===== config.mk =====
export PLATFORM = asap7
export DESIGN_NAME = decode_ctrl_nway
export DESIGN_NICKNAME = d
export VERILOG_FILES = /design/src/rtl/decode_ctrl_pkg.sv /design/src/rtl/opcode_decode.sv /design/src/rtl/decode_ctrl_nway.sv
export SDC_FILE = /design/constraint.sdc
export NUM_CORES = 1
export LEC_CHECK = 0
export BUFFER_PORTS_ARGS = -buffer_cell BUFx2_ASAP7_75t_R
export CAP_MARGIN = 40
export CORE_ASPECT_RATIO = 1.75
export CORE_MARGIN = 1.2
export CORE_UTILIZATION = 50
export CORNER = TC
export CTS_BUF_LIST = BUFx4_ASAP7_75t_R BUFx8_ASAP7_75t_R BUFx16f_ASAP7_75t_R
export DETAILED_ROUTE_END_ITERATION = 10
export PLACE_DENSITY_LB_ADDON = 0.15
export SLEW_MARGIN = 20
export SYNTH_ARGS = -nofsm -noshare
export SYNTH_HDL_FRONTEND = slang
export SYNTH_SLANG_ARGS = --single-unit

===== constraint.sdc =====
# times in ps, capacitances in fF
create_clock -name clk -period 550 [get_ports clk]
set_clock_uncertainty 15 [all_clocks]
set_input_delay 55 -clock clk [delete_from_list [all_inputs] [get_ports clk]]
set_output_delay 55 -clock clk [all_outputs]
set_load 2 [all_outputs]

===== src/rtl/decode_ctrl_pkg.sv =====
// Shared opcode encodings, control-word bit layout and issue-group helpers
// for the N-lane decode control stage.
package decode_ctrl_pkg;

    localparam int CTRL_W = 16;

    localparam logic [3:0] OP_NOP  = 4'h0;
    localparam logic [3:0] OP_ADD  = 4'h1;
    localparam logic [3:0] OP_SUB  = 4'h2;
    localparam logic [3:0] OP_MUL  = 4'h3;
    localparam logic [3:0] OP_LD   = 4'h4;
    localparam logic [3:0] OP_ST   = 4'h5;
    localparam logic [3:0] OP_CMP  = 4'h6;
    localparam logic [3:0] OP_MOV  = 4'h7;
    localparam logic [3:0] OP_OR   = 4'h8;
    localparam logic [3:0] OP_AND  = 4'h9;
    localparam logic [3:0] OP_NOT  = 4'hA;
    localparam logic [3:0] OP_LSL  = 4'hB;
    localparam logic [3:0] OP_UBR  = 4'hC;
    localparam logic [3:0] OP_LSR  = 4'hD;
    localparam logic [3:0] OP_BEQ  = 4'hE;
    localparam logic [3:0] OP_BGT  = 4'hF;

    localparam int CTRL_ADD     = 0;
    localparam int CTRL_SUB     = 1;
    localparam int CTRL_MUL     = 2;
    localparam int CTRL_LD      = 3;
    localparam int CTRL_ST      = 4;
    localparam int CTRL_CMP     = 5;
    localparam int CTRL_MOV     = 6;
    localparam int CTRL_OR      = 7;
    localparam int CTRL_AND     = 8;
    localparam int CTRL_NOT     = 9;
    localparam int CTRL_LSL     = 10;
    localparam int CTRL_LSR     = 11;
    localparam int CTRL_BEQ     = 12;
    localparam int CTRL_BGT     = 13;
    localparam int CTRL_UBRANCH = 14;
    localparam int CTRL_WB      = 15;

    typedef enum logic {S_RUN, S_RESID} state_t;

    function automatic logic is_branch(input logic [3:0] op);
        return (op == OP_UBR) || (op == OP_BEQ) || (op == OP_BGT);
    endfunction

    function automatic logic is_mem(input logic [3:0] op);
        return (op == OP_LD) || (op == OP_ST);
    endfunction

endpackage


===== src/rtl/opcode_decode.sv =====
// Single-lane opcode to one-hot control word decoder (purely combinational).
module opcode_decode
    import decode_ctrl_pkg::*;
#(
    parameter int OPC_W = 4
) (
    input  logic [OPC_W-1:0]  opcode_i,
    output logic [CTRL_W-1:0] ctrl_o
);

    always_comb begin
        ctrl_o = '0;
        case (opcode_i)
            OP_ADD: begin ctrl_o[CTRL_ADD] = 1'b1; ctrl_o[CTRL_WB] = 1'b1; end
            OP_SUB: begin ctrl_o[CTRL_SUB] = 1'b1; ctrl_o[CTRL_WB] = 1'b1; end
            OP_MUL: begin ctrl_o[CTRL_MUL] = 1'b1; ctrl_o[CTRL_WB] = 1'b1; end
            OP_LD:  begin ctrl_o[CTRL_LD]  = 1'b1; ctrl_o[CTRL_WB] = 1'b1; end
            OP_ST:  ctrl_o[CTRL_ST]  = 1'b1;
            OP_CMP: ctrl_o[CTRL_CMP] = 1'b1;
            OP_MOV: begin ctrl_o[CTRL_MOV] = 1'b1; ctrl_o[CTRL_WB] = 1'b1; end
            OP_OR:  begin ctrl_o[CTRL_OR]  = 1'b1; ctrl_o[CTRL_WB] = 1'b1; end
            OP_AND: begin ctrl_o[CTRL_AND] = 1'b1; ctrl_o[CTRL_WB] = 1'b1; end
            OP_NOT: begin ctrl_o[CTRL_NOT] = 1'b1; ctrl_o[CTRL_WB] = 1'b1; end
            OP_LSL: begin ctrl_o[CTRL_LSL] = 1'b1; ctrl_o[CTRL_WB] = 1'b1; end
            OP_UBR: ctrl_o[CTRL_UBRANCH] = 1'b1;
            OP_LSR: begin ctrl_o[CTRL_LSR] = 1'b1; ctrl_o[CTRL_WB] = 1'b1; end
            OP_BEQ: ctrl_o[CTRL_BEQ] = 1'b1;
            OP_BGT: ctrl_o[CTRL_BGT] = 1'b1;
            default: ctrl_o = '0;
        endcase
    end

endmodule


===== src/rtl/decode_ctrl_nway.sv =====
// N-lane decode control stage: splits bundles into issue groups (one branch,
// one memory op per group), registers one control word per lane, flushable.
module decode_ctrl_nway
    import decode_ctrl_pkg::*;
#(
    parameter int LANES = 4,
    parameter int OPC_W = 4
) (
    input  logic                      clk,
    input  logic                      reset,
    input  logic                      flush,
    input  logic                      in_valid,
    input  logic [LANES-1:0]          in_lane_en,
    input  logic [LANES*OPC_W-1:0]    in_opcode,
    output logic                      in_ready,
    output logic                      out_valid,
    input  logic                      out_ready,
    output logic [LANES-1:0]          out_lane_valid,
    output logic [LANES*CTRL_W-1:0]   out_ctrl,
    output logic                      out_split
);

    state_t                   state_q, state_d;
    logic [LANES-1:0]         resid_mask_q, resid_mask_d;
    logic [LANES*OPC_W-1:0]   resid_opc_q, resid_opc_d;
    logic                     out_valid_q, out_valid_d;
    logic [LANES-1:0]         lane_q, lane_d;
    logic [LANES*CTRL_W-1:0]  ctrl_q, ctrl_d;
    logic                     split_q, split_d;

    logic [LANES-1:0]         src_mask, grp, rest;
    logic [LANES*OPC_W-1:0]   src_opc;
    logic [LANES*CTRL_W-1:0]  dec_ctrl, grp_ctrl;
    logic                     advance, seen_br, seen_mem, cut;

    assign advance  = !out_valid_q || out_ready;
    assign in_ready = (state_q == S_RUN) && advance && !flush && !reset;

    // The residual, when present, is the only source of the next group.
    assign src_mask = (state_q == S_RESID) ? resid_mask_q : in_lane_en;
    assign src_opc  = (state_q == S_RESID) ? resid_opc_q  : in_opcode;

    always_comb begin
        grp      = '0;
        seen_br  = 1'b0;
        seen_mem = 1'b0;
        cut      = 1'b0;
        for (int i = 0; i < LANES; i++) begin
            if (src_mask[i] && !cut) begin
                if (seen_br || (seen_mem && is_mem(src_opc[i*OPC_W +: OPC_W]))) begin
                    cut = 1'b1;
                end else begin
                    grp[i]   = 1'b1;
                    seen_br  = seen_br  | is_branch(src_opc[i*OPC_W +: OPC_W]);
                    seen_mem = seen_mem | is_mem(src_opc[i*OPC_W +: OPC_W]);
                end
            end
        end
    end

    assign rest = src_mask & ~grp;

    for (genvar g = 0; g < LANES; g++) begin : g_lane
        opcode_decode #(.OPC_W(OPC_W)) u_dec (
            .opcode_i (src_opc[g*OPC_W +: OPC_W]),
            .ctrl_o   (dec_ctrl[g*CTRL_W +: CTRL_W])
        );
        assign grp_ctrl[g*CTRL_W +: CTRL_W] = grp[g] ? dec_ctrl[g*CTRL_W +: CTRL_W] : '0;
    end

    always_comb begin
        state_d      = state_q;
        resid_mask_d = resid_mask_q;
        resid_opc_d  = resid_opc_q;
        out_valid_d  = out_valid_q;
        lane_d       = lane_q;
        ctrl_d       = ctrl_q;
        split_d      = split_q;
        if (flush) begin
            state_d      = S_RUN;
            resid_mask_d = '0;
            out_valid_d  = 1'b0;
            lane_d       = '0;
            ctrl_d       = '0;
            split_d      = 1'b0;
        end else if (advance) begin
            out_valid_d = 1'b0;
            lane_d      = '0;
            ctrl_d      = '0;
            split_d     = 1'b0;
            if (state_q == S_RESID) begin
                out_valid_d  = 1'b1;
                lane_d       = grp;
                ctrl_d       = grp_ctrl;
                split_d      = 1'b1;
                resid_mask_d = rest;
                if (rest == '0) state_d = S_RUN;
            end else if (in_valid && (grp != '0)) begin
                out_valid_d = 1'b1;
                lane_d      = grp;
                ctrl_d      = grp_ctrl;
                split_d     = (rest != '0);
                if (rest != '0) begin
                    resid_mask_d = rest;
                    resid_opc_d  = in_opcode;
                    state_d      = S_RESID;
                end
            end
        end
    end

    always_ff @(posedge clk) begin
        if (reset) begin
            state_q      <= S_RUN;
            resid_mask_q <= '0;
            resid_opc_q  <= '0;
            out_valid_q  <= 1'b0;
            lane_q       <= '0;
            ctrl_q       <= '0;
            split_q      <= 1'b0;
        end else begin
            state_q      <= state_d;
            resid_mask_q <= resid_mask_d;
            resid_opc_q  <= resid_opc_d;
            out_valid_q  <= out_valid_d;
            lane_q       <= lane_d;
            ctrl_q       <= ctrl_d;
            split_q      <= split_d;
        end
    end

    assign out_valid      = out_valid_q;
    assign out_lane_valid = lane_q;
    assign out_ctrl       = ctrl_q;
    assign out_split      = split_q;

endmodule


; Yosys cells after proc, flatten, opt, wreduce, memory -nomap -nowiden
; Cells that the tools add are included.
[op_classes]
eq_ne = 60
mux = 106
bitwise_logic = 8
reduce_logical = 40
[ops]
columns = operator, count
row1 = 4-bit == test (second input constant), 32
row2 = 64-bit 2-to-1 mux, 2
row3 = 1-bit 2-to-1 mux, 93
row4 = 16-bit 2-to-1 mux, 5
row5 = 4-bit by 3-bit == test with 1-bit output (second input constant), 16
row6 = 10-bit OR reduction, 4
row7 = 4-bit by 2-bit == test with 1-bit output (second input constant), 8
row8 = 4-bit 2-to-1 mux, 6
row9 = 4-bit by 1-bit == test with 1-bit output (second input constant), 4
row10 = 1-bit logical OR, 14
row11 = 1-bit logical AND, 9
row12 = 4-bit nonzero test, 2
row13 = 1-bit zero test, 5
row14 = 5-bit AND reduction, 1
row15 = 4-bit bitwise AND, 1
row16 = 4-bit zero test, 1
row17 = 4-bit inverter, 1
row18 = 1-bit bitwise OR, 4
row19 = 2-bit nonzero test, 2
row20 = 3-bit AND reduction, 1
row21 = 1-bit inverter, 2
row22 = 2-bit OR reduction, 1
[totals]
ff_bits = 91
word_cells = 221

; Logic depth before layout (Yosys ltp)
; Gate-level depths: netlist (run 1).
[logic_depth]
ltp_word = 22
ltp_mapped = 13
mapped_depth_nobuf = 9

; Cells and area by module
; Synthesis (run 1) repeated with hierarchy kept, for this count alone.
[unflattened]
hier_cells = 621
hier_area_um2 = 73.789
[modules_own_cells]
columns = mod, instances, cells_per_inst, area_per_inst_um2, seq_area_each_um2
row1 = decode_ctrl_nway, 1, 489, 61.017, 26.244
row2 = opcode_decode, 4, 33, 3.193, 0.000

; Worst setup path after synthesis (run 1)
; OpenSTA, ideal clock, no wires.
[synth_path]
path_kind = input-to-reg
from = input port in_opcode[3]
to = register resid_opc_q[12]
setup_ps = 20.1
arrival_time_ps = 388.6
required_time_ps = 514.9
path_slack_ps = 126.3
cell_stages = 13
path_buffers = 4
path_cell_list = BUFx3 > AND4x1 > OA21x2 > BUFx6f > AO21x2 > AOI21x1 > AO22x1 > OR4x1 > AO221x1 > BUFx6f > BUFx6f > NAND2x1 > OA211x2
[synth_via]
elab_chain_cells = 20
[synth_rtl]
columns = element, line
row1 = start: declaration, decode_ctrl_nway.sv:14  ; input logic [LANES*OPC_W-1:0] in_opcode,
row2 = 16-bit 2-to-1 mux (*), decode_ctrl_nway.sv:41  ; assign src_opc = (state_q == S_RESID) ? resid_opc_q : in_opcode;
row3 = 4-bit == test or 4-bit by 3-bit == test with 1-bit output (tied branches), "decode_ctrl_pkg.sv:44, decode_ctrl_pkg.sv:48"
row4 = 1-bit logical OR (on tied branches), "decode_ctrl_pkg.sv:44, decode_ctrl_pkg.sv:48"
row5 = 1-bit logical OR or 1-bit 2-to-1 mux (tied branches), "decode_ctrl_pkg.sv:44, decode_ctrl_nway.sv:49"
row6 = 1-bit 2-to-1 mux or 1-bit logical AND (tied branches), "decode_ctrl_nway.sv:49, decode_ctrl_nway.sv:50"
row7 = 1-bit logical OR, decode_ctrl_nway.sv:50  ; if (seen_br || (seen_mem && is_mem(src_opc[i*OPC_W +: OPC_W]))) begin
row8 = 1-bit 2-to-1 mux, decode_ctrl_nway.sv:50
row9 = 1-bit 2-to-1 mux, decode_ctrl_nway.sv:49  ; if (src_mask[i] && !cut) begin
row10 = [... 4 more ...], --
row11 = 1-bit logical AND, decode_ctrl_nway.sv:50
row12 = 1-bit logical OR, decode_ctrl_nway.sv:50
row13 = 1-bit 2-to-1 mux, decode_ctrl_nway.sv:50
row14 = 1-bit 2-to-1 mux, decode_ctrl_nway.sv:49
row15 = 4-bit inverter, decode_ctrl_nway.sv:61  ; assign rest = src_mask & ~grp;
row16 = 4-bit bitwise AND, decode_ctrl_nway.sv:61
row17 = 4-bit nonzero test, decode_ctrl_nway.sv:103  ; if (rest != '0) begin
row18 = 5-bit AND reduction (no source line) (*), --
row19 = end signal: assignment, decode_ctrl_nway.sv:124  ; resid_opc_q <= resid_opc_d;
row20 = end: declaration, decode_ctrl_nway.sv:25  ; logic [LANES*OPC_W-1:0] resid_opc_q, resid_opc_d;
; Mark *: on every way between the ends. The rest lies on a longest branch, timed or not.
; A chain may end at the register's enable or synchronous reset.

; Final worst setup path (run 1)
[layout_path]
from = register state_q
to = register resid_opc_q[3]
[layout_via]
elab_chain_cells = 20
[layout_rtl]
columns = element, line
row1 = start: declaration, decode_ctrl_nway.sv:23  ; state_t state_q, state_d;
row2 = start signal: assignment, decode_ctrl_nway.sv:122  ; state_q <= state_d;
row3 = 16-bit 2-to-1 mux, decode_ctrl_nway.sv:41
row4 = 4-bit == test or 4-bit by 3-bit == test with 1-bit output (tied branches), "decode_ctrl_pkg.sv:44, decode_ctrl_pkg.sv:48"
row5 = 1-bit logical OR (on tied branches), "decode_ctrl_pkg.sv:44, decode_ctrl_pkg.sv:48"
row6 = 1-bit logical OR or 1-bit 2-to-1 mux (tied branches), "decode_ctrl_pkg.sv:44, decode_ctrl_nway.sv:49"
row7 = 1-bit 2-to-1 mux or 1-bit logical AND (tied branches), "decode_ctrl_nway.sv:49, decode_ctrl_nway.sv:50"
row8 = 1-bit logical OR, decode_ctrl_nway.sv:50
row9 = 1-bit 2-to-1 mux, decode_ctrl_nway.sv:50
row10 = 1-bit 2-to-1 mux, decode_ctrl_nway.sv:49
row11 = [... 4 more ...], --
row12 = 1-bit logical AND, decode_ctrl_nway.sv:50
row13 = 1-bit logical OR, decode_ctrl_nway.sv:50
row14 = 1-bit 2-to-1 mux, decode_ctrl_nway.sv:50
row15 = 1-bit 2-to-1 mux, decode_ctrl_nway.sv:49
row16 = 4-bit inverter, decode_ctrl_nway.sv:61
row17 = 4-bit bitwise AND, decode_ctrl_nway.sv:61
row18 = 4-bit nonzero test, decode_ctrl_nway.sv:103
row19 = 5-bit AND reduction (no source line) (*), --
; Marks and branches as above.

==> results of run 1 <==
-- state kept, by name, indices dropped and copies added (netlist names) --
| register | flops |
|---|---|
| state_q | 1 |
| resid_opc_q | 16 |
| resid_mask_q | 3 |
| out_split | 1 |
| out_valid | 1 |
| out_ctrl | 64 |
| out_lane_valid | 4 |
-- layer usage --
layer / track usage / share of wire / vias up
M1: - / - / 2151
M2: 0.1679 / 0.35 / 2799
M3: 0.1989 / 0.54 / 271
M4: 0.02083 / 0.069 / 66
M5: 0.03133 / 0.039 / 0
M6: 0 / 0 / 0
M7: 0 / 0 / -
-- what timing repair did --
| action | CTS | global route |
|---|---|---|
| endpoints found under the setup margin | 0 | 0 |
| hold endpoints to repair | 2 | 8 |
| resized for setup | 0 | 0 |
| hold buffers | 1 | 8 |
-- layout make-up --
cell class                      instances  area, um2
Tap cell                              116      3.383
Fill cell                             785      57.96
Clock buffer                           12      1.662
Timing Repair Buffer                  111      8.194
Inverter                               96      4.228
Clock inverter                          4     0.4374
Multi-Input combinational cell        365      38.27
Sequential cell                        90      26.24
-- logic make-up after synthesis --
| kind of cell | after synthesis |
|---|---|
| AND/OR/NAND/NOR | 205 |
| AO/OA/AOI/OAI | 158 |
| buffers and inverters | 129 |
| flip-flops | 90 |
| XOR/XNOR | 2 |
-- power breakdown --
part,internal [mW],leakage [nW],total [mW],switching [mW]
combinational,0.0313,52.0,0.0761,0.0448
clock,0.0622,2.78,0.136,0.0737
sequential,0.199,19.8,0.203,0.00394
total,0.292,74.5,0.415,0.122
-- worst max-delay path by stage --
stage	startpoint	to	slack, ps	cells after the start
floorplan	in_opcode[3]	resid_opc_q[12]	126	13
global placement	state_q	resid_opc_q[0]	80	11
detailed placement	state_q	resid_opc_q[3]	75	11
CTS	state_q	resid_opc_q[3]	72	11
global route	state_q	resid_opc_q[2]	55	11
finish	state_q	resid_opc_q[3]	64	11
-- through the flow --
stage          setup WS (ps)  cells
4_1_cts                71.98    786
3_3_place_gp           80.02    769
6_report               63.84    794
5_1_grt                54.87    794
2_1_floorplan          126.3    584
3_5_place_dp           74.67    769
-- placed cells by master (no fill, tap or decap), types with 2 or more instances in the layout --
| master | netlist | final |
|---|---|---|
| AND2x2 | 77 | 77 |
| AND3x1 | 21 | 21 |
| AND4x1 | 8 | 8 |
| AO21x1 | 21 | 21 |
| AO221x1 | 2 | 2 |
| AO22x1 | 26 | 26 |
| AO31x2 | 3 | 3 |
| AO32x1 | 10 | 10 |
| AOI21x1 | 10 | 10 |
| AOI22x1 | 3 | 3 |
| BUFx16f | 0 | 2 |
| BUFx2 | 23 | 104 |
| BUFx3 | 4 | 7 |
| BUFx4 | 0 | 10 |
| DFFHQNx1 | 90 | 90 |
| INVx1 | 95 | 95 |
| INVx3 | 1 | 2 |
| NAND2x1 | 46 | 46 |
| NOR2x1 | 18 | 18 |
| NOR3x1 | 2 | 2 |
| OA211x2 | 27 | 27 |
| OA21x2 | 16 | 16 |
| OA31x2 | 3 | 3 |
| OAI21x1 | 9 | 9 |
| OAI22x1 | 24 | 24 |
| OR2x2 | 8 | 8 |
| OR3x1 | 16 | 16 |
| OR4x1 | 9 | 9 |
==> run metrics, run 1 <==
status finished clean; Finish-stage setup viols 0; drt pass-1 iters 4; flip-flop and latch count after synthesis 90; I/O pins between 90 and 100; highest clock rate 2057 MHz; CP Buf/Inv Count 2; WL final between 1.5 and 2 mm; FF-to-FF path depth 11; Net Count, Synth approximately 600; crit path cell chain BUFx3 -> AND4x1 -> OA21x2 -> OR2x2 -> OA31x2 -> AND3x1 -> OAI21x1 -> AO221x1 -> BUFx3 -> NAND2x1 -> OA211x2; worst-path maximum fanout 25; # nets final about 700; XOR/XNOR share of the synthesized area 0.004470; row count slightly below 60; unrepaired setup endpoints after global routing false; final hold vios 0; R2R setup slack 64 ps; CTS tree built; total track usage 0.08706; Antenna Cells 0; adder-cell share of the synthesized area 0; CP endpoint kind flip-flop; crit-path leading delay family compound AO/OA/AOI/OAI gates; simple-gate share of the synthesized area 0.2554; vias in the first global route 4956; compound-gate portion of the synthesized area 0.2735; reg2reg end resid_opc_q[3]; mapped cell area between 70 and 80 um2; Initial Util 0.5112; synthesized area per cell between 0.1 and 0.15 um2; Root Driver BUFx4; clk buf depth 2; final core occ 0.5871; 1st-iter DRT viols approximately 130; Die Footprint 209.0 um2; Worst-Skew Late Latency 68 ps; largest net degree at the start of global routing 48; Wirelength per Cell approximately 1.9 um; Synth top area share 0.3657; Power Density about 5000 mW/mm2; Worst Hold End resid_opc_q[14]; Area Growth Syn to Fin 14.85%; crit start category flip-flop; total CTS buffers 9; post-route cell area 82.42 um2; post-CTS setup buffers 0; peak supply drop 1.580 mV; wire length on M4 between 100 and 150 um; ANT nets after route 0; Core Footprint 140.4 um2; yosys warns 1; main combinational cell family by area after synthesis compound AO/OA/AOI/OAI gates; Worst EP arrival 525 ps; DRC violations left 0; Min-Delay Path Class in2reg; main area contributors after synthesis DFFHQNx1 37%, AND2x2 9.4%, INVx1 5.8%; DR vias/cell about 6.7; fin. max-slew vios 0; Worst Tran Pin Value 171.2 ps; Die W approximately 11 um; FF-to-FF Start state_q; Netlist cell types 34; dominant synthesized flop cell DFFHQNx1; DRT M2 WL roughly 530 um; largest stage delay on the critical path ~65 ps; Mapped Cells approximately 600; sequential-to-total area share from yosys stat 0.3657; WHS just over 5 ps; Placement Cell Area between 70 and 80 um2; Final GP Congestion just under 0.6; WHS Path Cells 2; via count between 5000 and 6000; CP max stage cell DFFHQNx1; first-pass GRT wire length between 2 and 2.5 mm; Chip Height roughly 18 um; min cycle time layout ~490 ps; total chip power about 0.41 mW; CP dominant cell by count BUFx3; setup TNS 0 ps; LEAKAGE ~74 nW; DP HPWL around 1.2 mm; crit path kind reg2reg; Max Cap Viol 0; GRT Residual Overflow 0; Slew headroom 0.4650; routed length on M3 between 800 and 900 um; most common cell in the synthesized netlist INVx1; H-Tree Depth 3; hold path start in_opcode[14]; Post-synth top cells 95 x INVx1, 90 x DFFHQNx1, 77 x AND2x2; CTS Sinks 90; post-synth top area cell DFFHQNx1; CP required between 500 and 600 ps; Tcrit/Tclk final 0.8839; Reg clk slew, reported paths 31 ps; Post-synth ARST share 0; Buffers on Ports between 90 and 100; share of post-route cells with drive strength above 1 0.3923
(Power assumes the default switching activity.)
==> run 2: changes to the inputs <==
- ABC_CLOCK_PERIOD_IN_PS: default -> 550
- CORE_UTILIZATION: 50 -> 57
==> run 2 against run 1 <==
Compared with the run above:
- clock-buffer cell count shrank 1
- cell count shrank 1.5%
- power shrank 1.2%
- non-clock buffer count shrank 4
- sequential power is essentially flat
- combinational power shrank 1%
- sequential share of layout area grew 0.085 points
- worst setup slack lost 14 ps
- global-route usage grew 0.83 points
- first-iteration DRC count grew 17%
- critical path type unchanged
==> run metrics, run 2 (synthesized netlist as in run 1, its figures left out) <==
Final GP Congestion 0.5374 (-7.2%); largest net degree at the start of global routing 69 (+44%); total CTS buffers 9 (unchanged); Buffers on Ports 95 (unchanged); Reg clk slew, reported paths 28 ps (-2 ps); Clock Power Share 0.321 (-0.006); most common cell after layout, fill and taps aside BUFx2; row count 54 (-6.9%); largest stage delay on the critical path 65 ps (about the same); DP HPWL 1.160 mm (-3.6%); status finished clean; Worst-Skew Late Latency 66 ps (about the same); Area Growth Syn to Fin 14.55%; setup TNS 0 ps (unchanged); CP max stage cell DFFHQNx1; multi-input logic area 38.27 um2 (unchanged); pre-CTS setup slack 58.59 ps (-16.08 ps); max reg flops 64 (unchanged); Worst Tran Pin Value 162.4 ps (-8.769 ps); first-pass GRT wire length 2.358 mm (-1.7%); CP endpoint kind flip-flop; Die W 10.88 um (-5.0%); H-Tree Depth 3 (unchanged); I/O pins 96 (unchanged); Initial Util 0.5843 (+0.07306); most frequent cells in the layout 101 x BUFx2, 95 x INVx1, 90 x DFFHQNx1; NetSw 0.1211 mW (-1.1%); Finish-stage setup viols 0 (unchanged); # nets final 694 (-0.57%); Worst EP arrival 539 ps (+14 ps); Max Cap Viol 0 (unchanged); Wirelength per Cell 1.871 um (-1.4%); worst-path maximum fanout 32 (+28%); Layout fillers 693 (-12%); drt pass-1 iters 4 (unchanged); sequential share of power 0.495 (+0.006); CTS tree built; Tcrit/Tclk final 0.9089 (+0.02497); Min-Delay Path Class in2reg; share of post-route cells with drive strength above 1 0.3887 (-0.003606); Die Footprint 187.6 um2 (-10%); Antenna Cells 0 (unchanged); post-route cell area 82.20 um2 (-0.27%); WL final 1.463 mm (-2.9%); CP dominant cell by count BUFx3; peak supply drop 1.494 mV (-5.5%); via count 5296 (+0.17%); min cycle time layout 499.9 ps (+13.73 ps); crit start category flip-flop; Power Density 4987 mW/mm2 (-0.93%); fin. max-slew vios 0 (unchanged); highest clock rate 2000 MHz (-2.7%); vias in the first global route 4896 (-1.2%); final core occ 0.6693 (+0.08214); smallest setup slack after layout 50.10 ps (-13.73 ps); clk buf depth 2 (unchanged); final hold vios 0 (unchanged); Slew headroom 0.4924 (+0.02740); Int Pwr 0.2888 mW (-1.3%); ANT nets after route 0 (unchanged); register area 26.24 um2 (unchanged); total track usage 0.09534 (+0.008279); Placement Cell Area 79.34 um2 (-0.40%); Root Driver BUFx4; total chip power 0.4100 mW (-1.2%); CP required 589 ps (about the same); CTS Sinks 90 (unchanged); Core Footprint 122.8 um2 (-13%); unrepaired setup endpoints after global routing false; crit path kind reg2reg; crit path cell chain BUFx3 -> AND4x1 -> OA21x2 -> OR2x2 -> OA31x2 -> AND3x1 -> OAI21x1 -> AO221x1 -> BUFx3 -> NAND2x1 -> OA211x2; switch share 0.2954 (+0.0003991); DRC violations left 0 (unchanged); Comb pwr share 0.183 (about the same); DR vias/cell 6.772 (+1.7%); 1st-iter DRT viols 157 (+17%); Chip Height 17.24 um (-5.5%); GRT Residual Overflow 0 (unchanged); LEAKAGE 73.95 nW (-0.73%)
run 2: what timing repair did:
action                                 CTS  global route
endpoints found under the hold margin    0             7
gates resized for setup                  0             0
setup buffers                            0             0
hold buffers                             0             6
run 2: through the flow:
step	cells	hold WS, ps
after floorplan	584	48.50
after global placement	760	50.64
after detailed placement	760	52.02
after CTS	776	0.7536
after global routing	782	1.059
final	782	3.596
run 2: worst paths after layout:
check,from,end,slack [ps],depth (start not counted)
worst max-delay path,state_q,resid_opc_q[3],50,11
worst min-delay path,in_opcode[14],resid_opc_q[14],4,2
worst max register to register,state_q,resid_opc_q[3],50,11
worst min register to register,out_ctrl[2],out_ctrl[2],52,2
run 2: critical path, delay by kind of cell (launching register included):
family	cells	cell delay (ps)
compound gates	5	156
buf+inv	2	92
flops	1	65
simple gates	4	144
run 2: routing by layer:
metal | GRT usage | routed length (um) | vias up
M2 | 0.1933 | 529 | 2774
M3 | 0.2144 | 787 | 307
M6 | 0 | 0 | 0
M5 | 0.02786 | 50 | 0
M7 | 0 | 0 | -
M4 | 0.02269 | 95 | 72
M1 | - | - | 2143
run 2: final cells by class:
class,count,area share
Multi-Input combinational cell,365,0.4656
Inverter,96,0.05144
Timing Repair Buffer,107,0.09596
Clock inverter,5,0.01046
Tap cell,108,0.03831
Clock buffer,11,0.01898
Sequential cell,90,0.3193
run 2: power by group through the flow:
stage                     Combinational (mW)  Clock (mW)  Sequential [mW]
after global routing                  0.0789       0.138            0.203
after CTS                             0.0745       0.133            0.203
after floorplan                       0.0649           0            0.211
final                                 0.0752       0.132            0.203
after global placement                0.0732           0            0.212
after detailed placement              0.0743           0            0.212
==> run 3: changes to the inputs <==
- ABC_CLOCK_PERIOD_IN_PS: 550 -> default
- CORE_ASPECT_RATIO: 1.75 -> default
==> run 3 against run 2 <==
Compared with the run above:
- hold slack gained 0.058 ps
- via count is 0.19% higher
- critical path depth decreased by 1
- sequential power about the same
- non-clock buffer count fell by 3
- register-to-register slack got worse by 25 ps
- sequential share of layout area is 0.61 points higher
- core utilization is 1.7 points lower
- critical path type unchanged
- critical endpoint is now resid_opc_q[5]
- largest cell class unchanged
==> run metrics, run 3 (synthesized netlist as in run 1, its figures left out) <==
status finished clean; min cycle time layout 525.1 ps (+25.25 ps); WHS 3.654 ps (+0.05825 ps); vias in the first global route 4922 (+0.53%); worst-path maximum fanout 26 (-19%); WL final 1.429 mm (-2.3%); DR vias/cell 7.046 (+4.0%); Critical Path Stages 10 (-1); smallest setup slack after layout 24.85 ps (-25.25 ps); GRT Residual Overflow 0 (unchanged); total CTS buffers 9 (unchanged); Reg clk slew, reported paths 25 ps (-3 ps); clk buf depth 2 (unchanged); DRT M2 WL 586 um (+11%); crit-path leading delay family compound AO/OA/AOI/OAI gates; peak supply drop 3.411 mV (+130%); CTS tree built; ANT nets after route 0 (unchanged); # nets final 691 (-0.43%); R2R setup slack 25 ps (-25 ps); CP dominant cell by count NAND2x1; DRC violations left 0 (unchanged); row count 41 (-24%); Worst EP arrival 563 ps (+24 ps); CP Buf/Inv Count 2 (unchanged); FF-to-FF path depth 10 (-1); Hold Buf Count CTS 0 (unchanged); CP max stage cell DFFHQNx1; drt pass-1 iters 6 (+2); Root Driver BUFx4; CP required 588 ps (about the same); 1st-iter DRT viols 129 (-18%); Chip Height 13.62 um (-21%); Die W 13.62 um (+25%); Antenna Cells 0 (unchanged); setup TNS 0 ps (unchanged); reg2reg end resid_opc_q[5]; Power Density 4870 mW/mm2 (-2.4%); most frequent cells in the layout 95 x INVx1, 95 x BUFx2, 90 x DFFHQNx1; highest routed layer M5; final core occ 0.6519 (-0.01734); pre-CTS setup slack 29.64 ps (-28.96 ps); Tcrit/Tclk final 0.9548 (+0.04590); fin. max-slew vios 0 (unchanged); final hold vios 0 (unchanged); Core Footprint 123.7 um2 (+0.75%); Buffers on Ports 95 (unchanged); total chip power 0.3929 mW (-4.2%); Area Growth Syn to Fin 12.41%; first-pass GRT wire length 2.315 mm (-1.8%); LEAKAGE 73.87 nW (-0.11%); routed length on M3 619 um (-21%); Slew headroom 0.5147 (+0.02234); Wirelength per Cell 1.898 um (+1.4%); DP Cell Count 737 (-3.0%); largest net degree at the start of global routing 51 (-26%); Worst-Skew Late Latency 66 ps (about the same); CP Launch Point state_q; Die Footprint 185.5 um2 (-1.1%); Resized Gates After CTS 0 (unchanged); post-CTS setup buffers 0 (unchanged); crit path cell chain INVx3 -> NAND2x1 -> AO22x1 -> OA31x2 -> AND3x1 -> OAI21x1 -> AO221x1 -> BUFx6f -> NAND2x1 -> OA211x2; DP HPWL 1.092 mm (-5.9%); max reg flops 64 (unchanged); H-Tree Depth 3 (unchanged); FF-to-FF Start state_q; post-route cell area 80.67 um2 (-1.9%); Cell Count, Final, Fillers Out 753 (-3.7%); Finish-stage setup viols 0 (unchanged); total track usage 0.09627 (+0.0009351); CP endpoint kind flip-flop; CTS Sinks 90 (unchanged); share of post-route cells with drive strength above 1 0.3860 (-0.002733); Min-Delay Path Class in2reg; WHS Path Cells 3 (+1); via count 5306 (+0.19%); largest stage delay on the critical path 85 ps (+21 ps); Final GP Congestion 0.6247 (+16%); highest clock rate 1904 MHz (-4.8%); crit path kind reg2reg; Worst Setup EP resid_opc_q[5]; wire length on M4 161 um (+69%); Initial Util 0.5799 (-0.004335); crit start category flip-flop; I/O pins 96 (unchanged); Placement Cell Area 78.97 um2 (-0.48%); Worst Tran Pin Value 155.3 ps (-7.148 ps); Max Cap Viol 0 (unchanged); unrepaired setup endpoints after global routing false
==> run 3: cell types whose count changed in the layout (fill, tap and decap cells not counted), sizes merged <==
cell	before	now
CKINVDC	2	0
INV	99	98
==> run 3: worst min-delay path, delay by kind of cell <==
kind | cells | cell delay (ps)
AO/OA/AOI/OAI | 1 | 20
buffers and inverters | 1 | 17
AND/OR/NAND/NOR | 1 | 8
==> run 3: how the worst min path moves through the flow <==
stage | to | startpoint
after detailed placement | out_split | out_split
after global placement | out_split | out_split
after global routing | out_ctrl[2] | out_ready
final | out_ctrl[2] | out_ready
after floorplan | out_split | out_split
after CTS | out_ctrl[2] | out_ready
==> run 3: final cells by class <==
class / count / area [um2]
timing repair buffer: 104 / 7.829
multi-input combinational: 365 / 38.27
inverter: 96 / 4.228
clock buffer: 14 / 1.575
fill: 702 / 43.07
tap: 82 / 2.391
sequential: 90 / 26.24
clock inverter: 2 / 0.1312
==> run 3: per-layer routing <==
layer,vias up,GRT usage
M2,2788,0.2340
M3,322,0.1732
M4,59,0.03177
M6,0,0
M1,2137,-
M5,0,0.03578
M7,-,0
==> run 3: report_power, final <==
part	switching (mW)	internal, mW
logic	0.0439	0.0311
registers	0.00430	0.199
clock network	0.0620	0.0523
total	0.110	0.283
